**src/rtl/jump_control.sv**
```systemverilog
// Jump condition evaluator: combinational taken decision for the PC mux plus a
// registered, valid-qualified copy and a saturating taken-jump counter.
module jump_control (
  input  logic       i_clk,
  input  logic       i_rst_n,
  input  logic [1:0] i_opcode,
  input  logic [2:0] i_status,
  input  logic       i_valid,
  output logic       o_jump,
  output logic       o_jump_r,
  output logic [7:0] o_taken_cnt
);

  localparam logic [7:0] CNT_MAX = 8'hFF;

  logic       taken;
  logic       jump_r_q, jump_r_d;
  logic [7:0] cnt_q, cnt_d;

  // Decode depends only on opcode/status so clock, reset and valid cannot disturb it.
  always_comb begin
    o_jump = 1'b1;
    case (i_opcode)
      2'b01:   o_jump = i_status[0];
      2'b10:   o_jump = i_status[1];
      2'b11:   o_jump = i_status[2];
      default: o_jump = 1'b1;
    endcase
  end

  assign taken    = i_valid & o_jump;
  assign jump_r_d = taken;

  always_comb begin
    cnt_d = cnt_q;
    if (taken && (cnt_q != CNT_MAX)) cnt_d = cnt_q + 8'd1;
  end

  always_ff @(posedge i_clk or negedge i_rst_n) begin
    if (!i_rst_n) begin
      jump_r_q <= 1'b0;
      cnt_q    <= 8'd0;
    end else begin
      jump_r_q <= jump_r_d;
      cnt_q    <= cnt_d;
    end
  end

  assign o_jump_r    = jump_r_q;
  assign o_taken_cnt = cnt_q;

endmodule

```
**config.mk**
```make
export PLATFORM = asap7
export DESIGN_NAME = jump_control
export DESIGN_NICKNAME = d
export VERILOG_FILES = /design/src/rtl/jump_control.sv
export SDC_FILE = /design/constraint.sdc
export NUM_CORES = 1
export LEC_CHECK = 0
export ABC_AREA = 0
export BUFFER_PORTS_ARGS = -buffer_cell BUFx2_ASAP7_75t_R
export CAP_MARGIN = 20
export CORE_AREA = 1 1 5.1 5.3
export CORNER = BC
export CTS_CLUSTER_SIZE = 24
export DETAILED_ROUTE_END_ITERATION = 10
export DIE_AREA = 0 0 6.1 6.3
export PLACE_DENSITY = 0.77
export SETUP_SLACK_MARGIN = 10.0
export SLEW_MARGIN = 5
export SYNTH_ARGS = -nofsm -noshare
export SYNTH_HDL_FRONTEND = slang
export SYNTH_SLANG_ARGS = --single-unit
```
**constraint.sdc**
```tcl
# times in ps, capacitances in fF
create_clock -name i_clk -period 330 [get_ports i_clk]
set_input_delay 33 -clock i_clk [delete_from_list [all_inputs] [get_ports i_clk]]
set_output_delay 33 -clock i_clk [all_outputs]
set_load 10 [all_outputs]
```
Yosys cells after proc, flatten, opt, wreduce, memory -nomap -nowiden
Index checks and enable logic that the tools add are counted.

Equality and inequality tests: 4. Reduce and logical (&&, ||, !) cells: 1. Bitwise logic cells: 1. Muxes and demuxes: 1. Add/sub/neg operators: 1.

Operators by type and width (number): adder 8 x 1 -> 8 bit (second input constant) (1); inequality test 8 bit (second input constant) (1); == test 2 bit (second input constant) (2); one-hot mux 1 bit (3 select lines) (1); == test 2 x 1 -> 1 bit (second input constant) (1); bitwise AND 1 bit (1); logical AND 1 bit (1).

Bits of input ports: 8. Logic and storage cells: 10. Register bits: 9. Output and inout bits: 10.

Logic depth before layout (Yosys ltp)
Gate-level depths: netlist of run 1.

Depth in word-level cells: 4. Depth in mapped cells: 5. Depth with buffers taken out: 4.

Worst setup path before layout of run 1
No wires, ideal clock.

Path type: reg2reg. From: register cnt_q[0] (netlist: o_taken_cnt[0]). To: register cnt_q[2] (netlist: o_taken_cnt[2]). Slack: 163.5 ps. Data required time: 314.6 ps. Stages on the path, launching flop included: 5. Arrival: 151.1 ps. Path through: DFFASRHQNx1 INVx1 OA211x2 AND3x2 XNOR2x1.

Word-level cells in the longest chain between the ends: 2. Elaborated cells on any way between the ends: 3. Those cells by class: add/sub (1); eq/ne (1); reduce/logical (1).

RTL lines: from (decl) (line 18) `logic [7:0] cnt_q, cnt_d;`; from (signal assigned) (line 45) `cnt_q <= cnt_d;`; branches (longest 2 deep; another with adder 8 x 1 -> 8 bit).

Several ways; the timed one is not identified. A chain may end at the register's enable or synchronous reset.

Worst setup path in the final report of run 1
From: input port i_opcode[1]. To: output port o_jump.

Word-level cells in the longest chain between the ends: 2. Elaborated cells on any way between the ends: 4. Those cells by class: eq/ne (3); mux (1).

RTL lines: from (decl) (line 6) `input logic [1:0] i_opcode,`; == test 2 bit / == test 2 x 1 -> 1 bit (equally long branches) (line 23) `case (i_opcode)`; one-hot mux 1 bit (3 select lines) (*) (line 23); to (decl) (line 9) `output logic o_jump,`.

Mark *: on every way between the ends. The rest lies on a longest branch, timed or not.

==> results of run 1 <==
kinds of logic after synthesis:
logic type | after synthesis | synth area share
simple gates | 17 | 0.210
xor+xnor | 3 | 0.0623
compound gates | 14 | 0.226
other cells | 1 | 0.00534
flops | 9 | 0.416
buf+inv | 14 | 0.0801
layout make-up:
class	instances	area (µm²)
fill	101	5.54
tap	30	0.875
inverter	13	0.569
multi-input combinational	34	4.08
clock buffer	4	0.292
timing repair buffer	17	1.24
tie	9	0.394
sequential	9	3.41
power by group:
group | switching (mW) | internal (mW) | total, mW | leakage, nW
logic | 0.103 | 0.0571 | 0.160 | 3.61
clock network | 0.0147 | 0.0160 | 0.0307 | 0.174
registers | 0.0263 | 0.0675 | 0.0938 | 1.07
total | 0.144 | 0.141 | 0.284 | 4.85
worst min path at each step:
stage	slack [ps]	endpoint
after detailed placement	38	o_taken_cnt[0]
after CTS	2	o_taken_cnt[0]
after global placement	38	o_taken_cnt[0]
after floorplan	16	o_jump_r
after global routing	1	o_taken_cnt[0]
final	2	o_taken_cnt[1]
Yosys cell counts, types with 2 or more instances:
library cell	n
AND2x2	2
INVx1	13
XNOR2x1	2
OA21x2	5
AND3x1	2
OA211x2	2
OR5x1	2
DFFASRHQNx1	9
OR4x1	2
NOR2x1	2
flip-flops by register name, summed over array words and instances (netlist names):
name	flops
o_taken_cnt	8
o_jump_r	1
stage by stage:
stage | utilization | area [µm²] | hold slack (ps) | power (mW)
2_1_floorplan | - | 8.54 | 16.1 | 0.225
3_3_place_gp | 0.644 | 10.6 | 37.9 | 0.254
3_5_place_dp | 0.644 | 10.6 | 37.9 | 0.255
4_1_cts | 0.662 | 10.9 | 2.10 | 0.285
5_1_grt | 0.662 | 10.9 | 1.46 | 0.292
6_report | 0.662 | 10.9 | 1.56 | 0.284
worst max-delay path: stages:
cell     delay (ps)
BUFx2            12
INVx1            16
AO211x2          35
OA21x2           18
BUFx2            25
layer usage:
layer,track usage,vias to the layer above
M7,0,-
M6,0,0
M5,0.0337,0
M4,0.0264,9
M3,0.0895,35
M2,0.103,331
M1,-,242
==> impl_metrics.tcl, run 1 <==
set metrics [dict create \
    rsz0062_at_grt "no" \
    fin_crit_sh 0.527 \
    reg2reg_slack_ps 158 \
    routed_via_density 5.32 \
    maxSlewViolCount 0 \
    globalRouteTotalUtil 0.0508 \
    crit_type "input port to primary output" \
    netlist_top_cells_area "DFFASRHQNx1, INVx1, OA21x2, XNOR2x1, AO211x2" \
    synthArstFlopShare 1.00 \
    ys_seq_elements 9 \
    chipWidth_um 6.10 \
    overflow 0 \
    stdcell_count 116 \
    max_freq_ghz 5.75 \
    seq_area_frac_synth 0.416 \
    wl_um 145 \
    dr_total_vias 617 \
    skew_ps 1.90 \
    reg2regPathDepth 4 \
    critPathLaunchType "input port" \
    cts-buffers-inserted 3 \
    diodes 0 \
    route.layer.m2.wl_um 50 \
    wl_m4_um 15 \
    ant_nets 0 \
    die_area_um2 38.4 \
    gp_congestion 0.504 \
    cp.required_ps 297 \
    leakagePower_nw 4.85 \
    power-per-cell-area_mw_per_mm2 26200 \
    ios 18 \
    setup-violations-final 0 \
    postCtsSetupBuffers 0 \
    setup_slack_ps 156 \
    netlist.top_cell.by_area "DFFASRHQNx1" \
    die_h_um 6.30 \
    clk_latency_ps 29 \
    cap_violations 0 \
    area_growth_syn_to_layout_pct 32.6 \
    hold_viol 0 \
    relSlewSlack 0.866 \
    dp_hpwl_um 122 \
    syn-cell-area_um2 8.19 \
    drt_iter0_drc 17 \
    cp_data_arrival_time_ps 141 \
    crit_end "o_jump" \
    min_path_type "input port to async pin" \
    cts_num_sinks 9 \
    wl_m3_um 70 \
    drtPass1Iterations 2 \
    grt_max_degree 10 \
    synth_top_cell_area_share 0.416 \
    root_buffer "BUFx2" \
    cts_resized 0 \
    rows 15 \
    ys_types 27 \
    drcViolationCount 0 \
    htreeDepth 1 \
    cp-startpoint "i_opcode[1]" \
    synth-main-ff-cell "DFFASRHQNx1" \
    layout_common_cells "BUFx2, INVx1, DFFASRHQNx1, TIEHIx1, OA21x2" \
    min_period_ps 174 \
    ir_drop_v 0.00516 \
    grt_pass1_wl_um 242 \
    dp.cells 112 \
    cts_tree "done" \
    path_clk_slew_ps 14 \
    wl_per_cell_um 1.25 \
    portBuffers 17 \
    core-area_um2 16.4 \
    dp_slack_ps 156 \
    syn_inst 58 \
    syn_area_per_cell_um2 0.141 \
    cp-end-kind "primary output" \
    drive_gt1_frac 0.430 \
    final_nets 95 \
    rr_endpoint "o_taken_cnt[5]" \
    start_util 0.500 \
    top_layer "M5" \
    worst_r2r_startpoint "o_taken_cnt[2]" \
    cts_max_path_buffers 2 \
    cp_max_fo 8 \
    yosysWarnings 1 \
    ctsHoldBuffers 0 \
    finalSetupTns_ps 0 \
    worst_slew_pin_slew_ps 43.0 \
    status "finished clean" \
    grt_pass1_vias 576 \
    final_common_cell "BUFx2" \
]
(Power assumes the default switching activity.)
==> run 2: changes to the inputs <==
--- a/config.mk
+++ b/config.mk
@@ -5,15 +5,15 @@
 export SDC_FILE = /design/constraint.sdc
 export NUM_CORES = 1
 export LEC_CHECK = 0
-export ABC_AREA = 0
+export ABC_AREA = 1
 export BUFFER_PORTS_ARGS = -buffer_cell BUFx2_ASAP7_75t_R
 export CAP_MARGIN = 20
-export CORE_AREA = 1 1 5.1 5.3
+export CORE_MARGIN = 1
+export CORE_UTILIZATION = 53
 export CORNER = BC
 export CTS_CLUSTER_SIZE = 24
 export DETAILED_ROUTE_END_ITERATION = 10
-export DIE_AREA = 0 0 6.1 6.3
-export PLACE_DENSITY = 0.77
+export PLACE_DENSITY = 0.79
 export SETUP_SLACK_MARGIN = 10.0
 export SLEW_MARGIN = 5
 export SYNTH_ARGS = -nofsm -noshare
==> constraint.sdc (replaced) <==
# times in ps, capacitances in fF
create_clock -name i_clk -period 171 [get_ports i_clk]
set_input_delay 17.1 -clock i_clk [delete_from_list [all_inputs] [get_ports i_clk]]
set_output_delay 17.1 -clock i_clk [all_outputs]
set_load 10 [all_outputs]
==> run 2 against run 1 <==
Against the previous run: flip-flop and latch count unchanged; largest power group unchanged; synthesized cell count is 28% higher; clock skew shrank 0.59 ps; utilization rose by 9.6 points; global-route usage is 0.58 points higher.
==> impl_metrics.tcl, run 2 <==
set metrics [dict create \
    setup-violations-final 0 \
    wl_m4_um 10 \
    route.layer.m2.wl_um 59 \
    yosysWarnings 1 \
    switching_share 0.510 \
    leakagePower_nw 7.00 \
    power.switching_mw 0.258 \
    routed_via_density 5.11 \
    fin_crit_sh 0.913 \
    largest_register_ff_count 8 \
    cp_max_fo 3 \
    share_comb_of_total_power 0.615 \
    wl_per_cell_um 1.18 \
    chipWidth_um 6.40 \
    path_delay_family "buffers and inverters" \
    cts_num_sinks 9 \
    synth_top_cell_area_share 0.333 \
    syn-cell-area_um2 10.3 \
    ant_nets 0 \
    syn_inst 74 \
    ios 18 \
    final_nets 116 \
    die_area_um2 40.9 \
    globalRouteTotalUtil 0.0565 \
    min_period_ps 156 \
    pwr-share-clk 0.116 \
    clk_latency_ps 28 \
    gp_congestion 0.477 \
    dr_total_vias 700 \
    drt_iter0_drc 8 \
    dp.cells 130 \
    netlist.top_cell.by_area "DFFASRHQNx1" \
    drive_gt1_frac 0.439 \
    portBuffers 17 \
    cts_resized 0 \
    cts_tree "done" \
    grt_pass1_wl_um 284 \
    max_freq_ghz 6.41 \
    die_h_um 6.40 \
    area_growth_syn_to_layout_pct 29.4 \
    fillCellCount 98 \
    worst_slew_pin_slew_ps 59.9 \
    grt_max_degree 10 \
    regArea_um2 3.41 \
    wl_um 162 \
    dp_hpwl_um 140 \
    stdcell_count 137 \
    top_layer "M5" \
    internal_power_mw 0.248 \
    cap_violations 0 \
    critPathLaunchType "register" \
    cts_max_path_buffers 2 \
    yosysMostFrequentCell "INVx1" \
    status "finished clean" \
    synth-main-ff-cell "DFFASRHQNx1" \
    rsz0062_at_grt "no" \
    ys_seq_elements 9 \
    maxSlewViolCount 0 \
    detailed_place.area_um2 12.7 \
    fin_area_um2 13.3 \
    min_path_type "input port to async pin" \
    drtPass1Iterations 2 \
    whs_ps 8.66 \
    cpMaxStageDelayCell "DFFASRHQNx1" \
    root_buffer "BUFx2" \
    cp_num_buf_inv 3 \
    drcViolationCount 0 \
    wl_m3_um 82 \
    power-per-cell-area_mw_per_mm2 38100 \
    ir_drop_v 0.00932 \
    synth_commonest_cells "INVx1, DFFASRHQNx1, OAI21x1" \
    start_util 0.586 \
    cp_data_arrival_time_ps 139 \
    multiInputGateArea_um2 5.85 \
    ys_types 19 \
    relSlewSlack 0.813 \
    syn_area_per_cell_um2 0.139 \
    cts-buffers-inserted 3 \
    cp.required_ps 154 \
    finalSetupTns_ps 0 \
    netlist_top_cells_area "DFFASRHQNx1, NOR2x2, OAI21x1, XOR2x2, NAND2x2" \
    core-area_um2 17.5 \
    cp_cell_sequence "BUFx3 > INVx1 > BUFx2" \
    hold_viol 0 \
    synthArstFlopShare 1.00 \
    cp_slowest_stage_delay_ps 49 \
    layout_common_cells "BUFx2, INVx1, DFFASRHQNx1, TIEHIx1, OAI21x1" \
    rows 15 \
    grt_pass1_vias 690 \
    overflow 0 \
    diodes 0 \
    skew_ps 1.32 \
    path_clk_slew_ps 13 \
    share_seq_of_total_power 0.269 \
    htreeDepth 1 \
    final_common_cell "BUFx2" \
    cp-end-kind "primary output" \
    crit_type "register to primary output" \
    seq_area_frac_synth 0.333 \
]
-- run 2: cell count changes after synthesis, sizes merged, moves of 3 or more --
cell and change:
OAI21 +6, AOI21 +4, OA21 -5, NAND2 +10
XOR2 +5, OR4 -3, NOR2 +10, INV +3
NAND3 +4, XNOR2 -3
-- run 2: cell type report --
type                       instances  area share
clock buffer                       4      0.0220
inverter                          16      0.0604
multi-input combinational         47       0.441
sequential                         9       0.257
tap                               30      0.0659
tie                                9      0.0297
timing repair buffer              22       0.124
-- run 2: kinds of logic (layout without fill, tap and decap cells) --
| group | count (synthesis) | in the layout | share of synthesized area |
|---|---|---|---|
| DFF | 9 | 9 | 0.333 |
| and+or+nand+nor | 30 | 30 | 0.356 |
| AOI/OAI and AO/OA | 12 | 12 | 0.137 |
| other | 1 | 9 | 0.00427 |
| buffers and inverters | 17 | 42 | 0.0925 |
| xor gates and xnor gates | 5 | 5 | 0.0782 |
-- run 2: final timing paths --
| kind | start | endpoint | slack [ps] | depth (start not counted) |
|---|---|---|---|---|
| min in group i_clk | i_valid | o_taken_cnt[7] | 11 | 3 |
| worst max register to register | o_taken_cnt[3] | o_taken_cnt[6] | 17 | 6 |
| worst max-delay path | o_taken_cnt[0] | o_taken_cnt[0] | 15 | 3 |
| worst min-delay path | i_rst_n | o_taken_cnt[2] | 9 | 3 |
| worst min register to register | o_taken_cnt[7] | o_taken_cnt[7] | 42 | 1 |
| max in group asynchronous | i_rst_n | o_taken_cnt[5] | 151 | 3 |
-- run 2: worst register-to-register path, delay by kind of cell (launching register included) --
family,cells,stage delay [ps]
DFF,1,50
and+or+nand+nor,6,91
-- run 2: timing repair --
| action | 4_1_cts | 5_1_grt |
|---|---|---|
| setup buffers | 0 | 1 |
| setup endpoints to repair | 0 | 3 |
| hold endpoints to repair | 9 | 0 |
| hold buffers | 2 | 0 |
-- run 2: per-layer routing --
layer,vias up,global-route usage
M6,0,0
M5,0,0.0469
M1,280,-
M4,10,0.0173
M7,-,0
M2,378,0.112
M3,32,0.104
-- run 2: metrics by stage --
step	utilization	total power, mW	setup slack, ps
2_1_floorplan	-	0.392	11.8
3_3_place_gp	0.728	0.441	18.6
3_5_place_dp	0.728	0.442	14.5
4_1_cts	0.753	0.501	13.5
5_1_grt	0.758	0.521	10.0
6_report	0.758	0.506	14.9
-- run 2: power by group through the flow --
stage	clock, mW	sequential, mW	combinational [mW]
after global placement	0	0.139	0.302
final	0.0587	0.136	0.311
after CTS	0.0591	0.138	0.304
after detailed placement	0	0.140	0.302
after global routing	0.0625	0.138	0.320
after floorplan	0	0.139	0.253
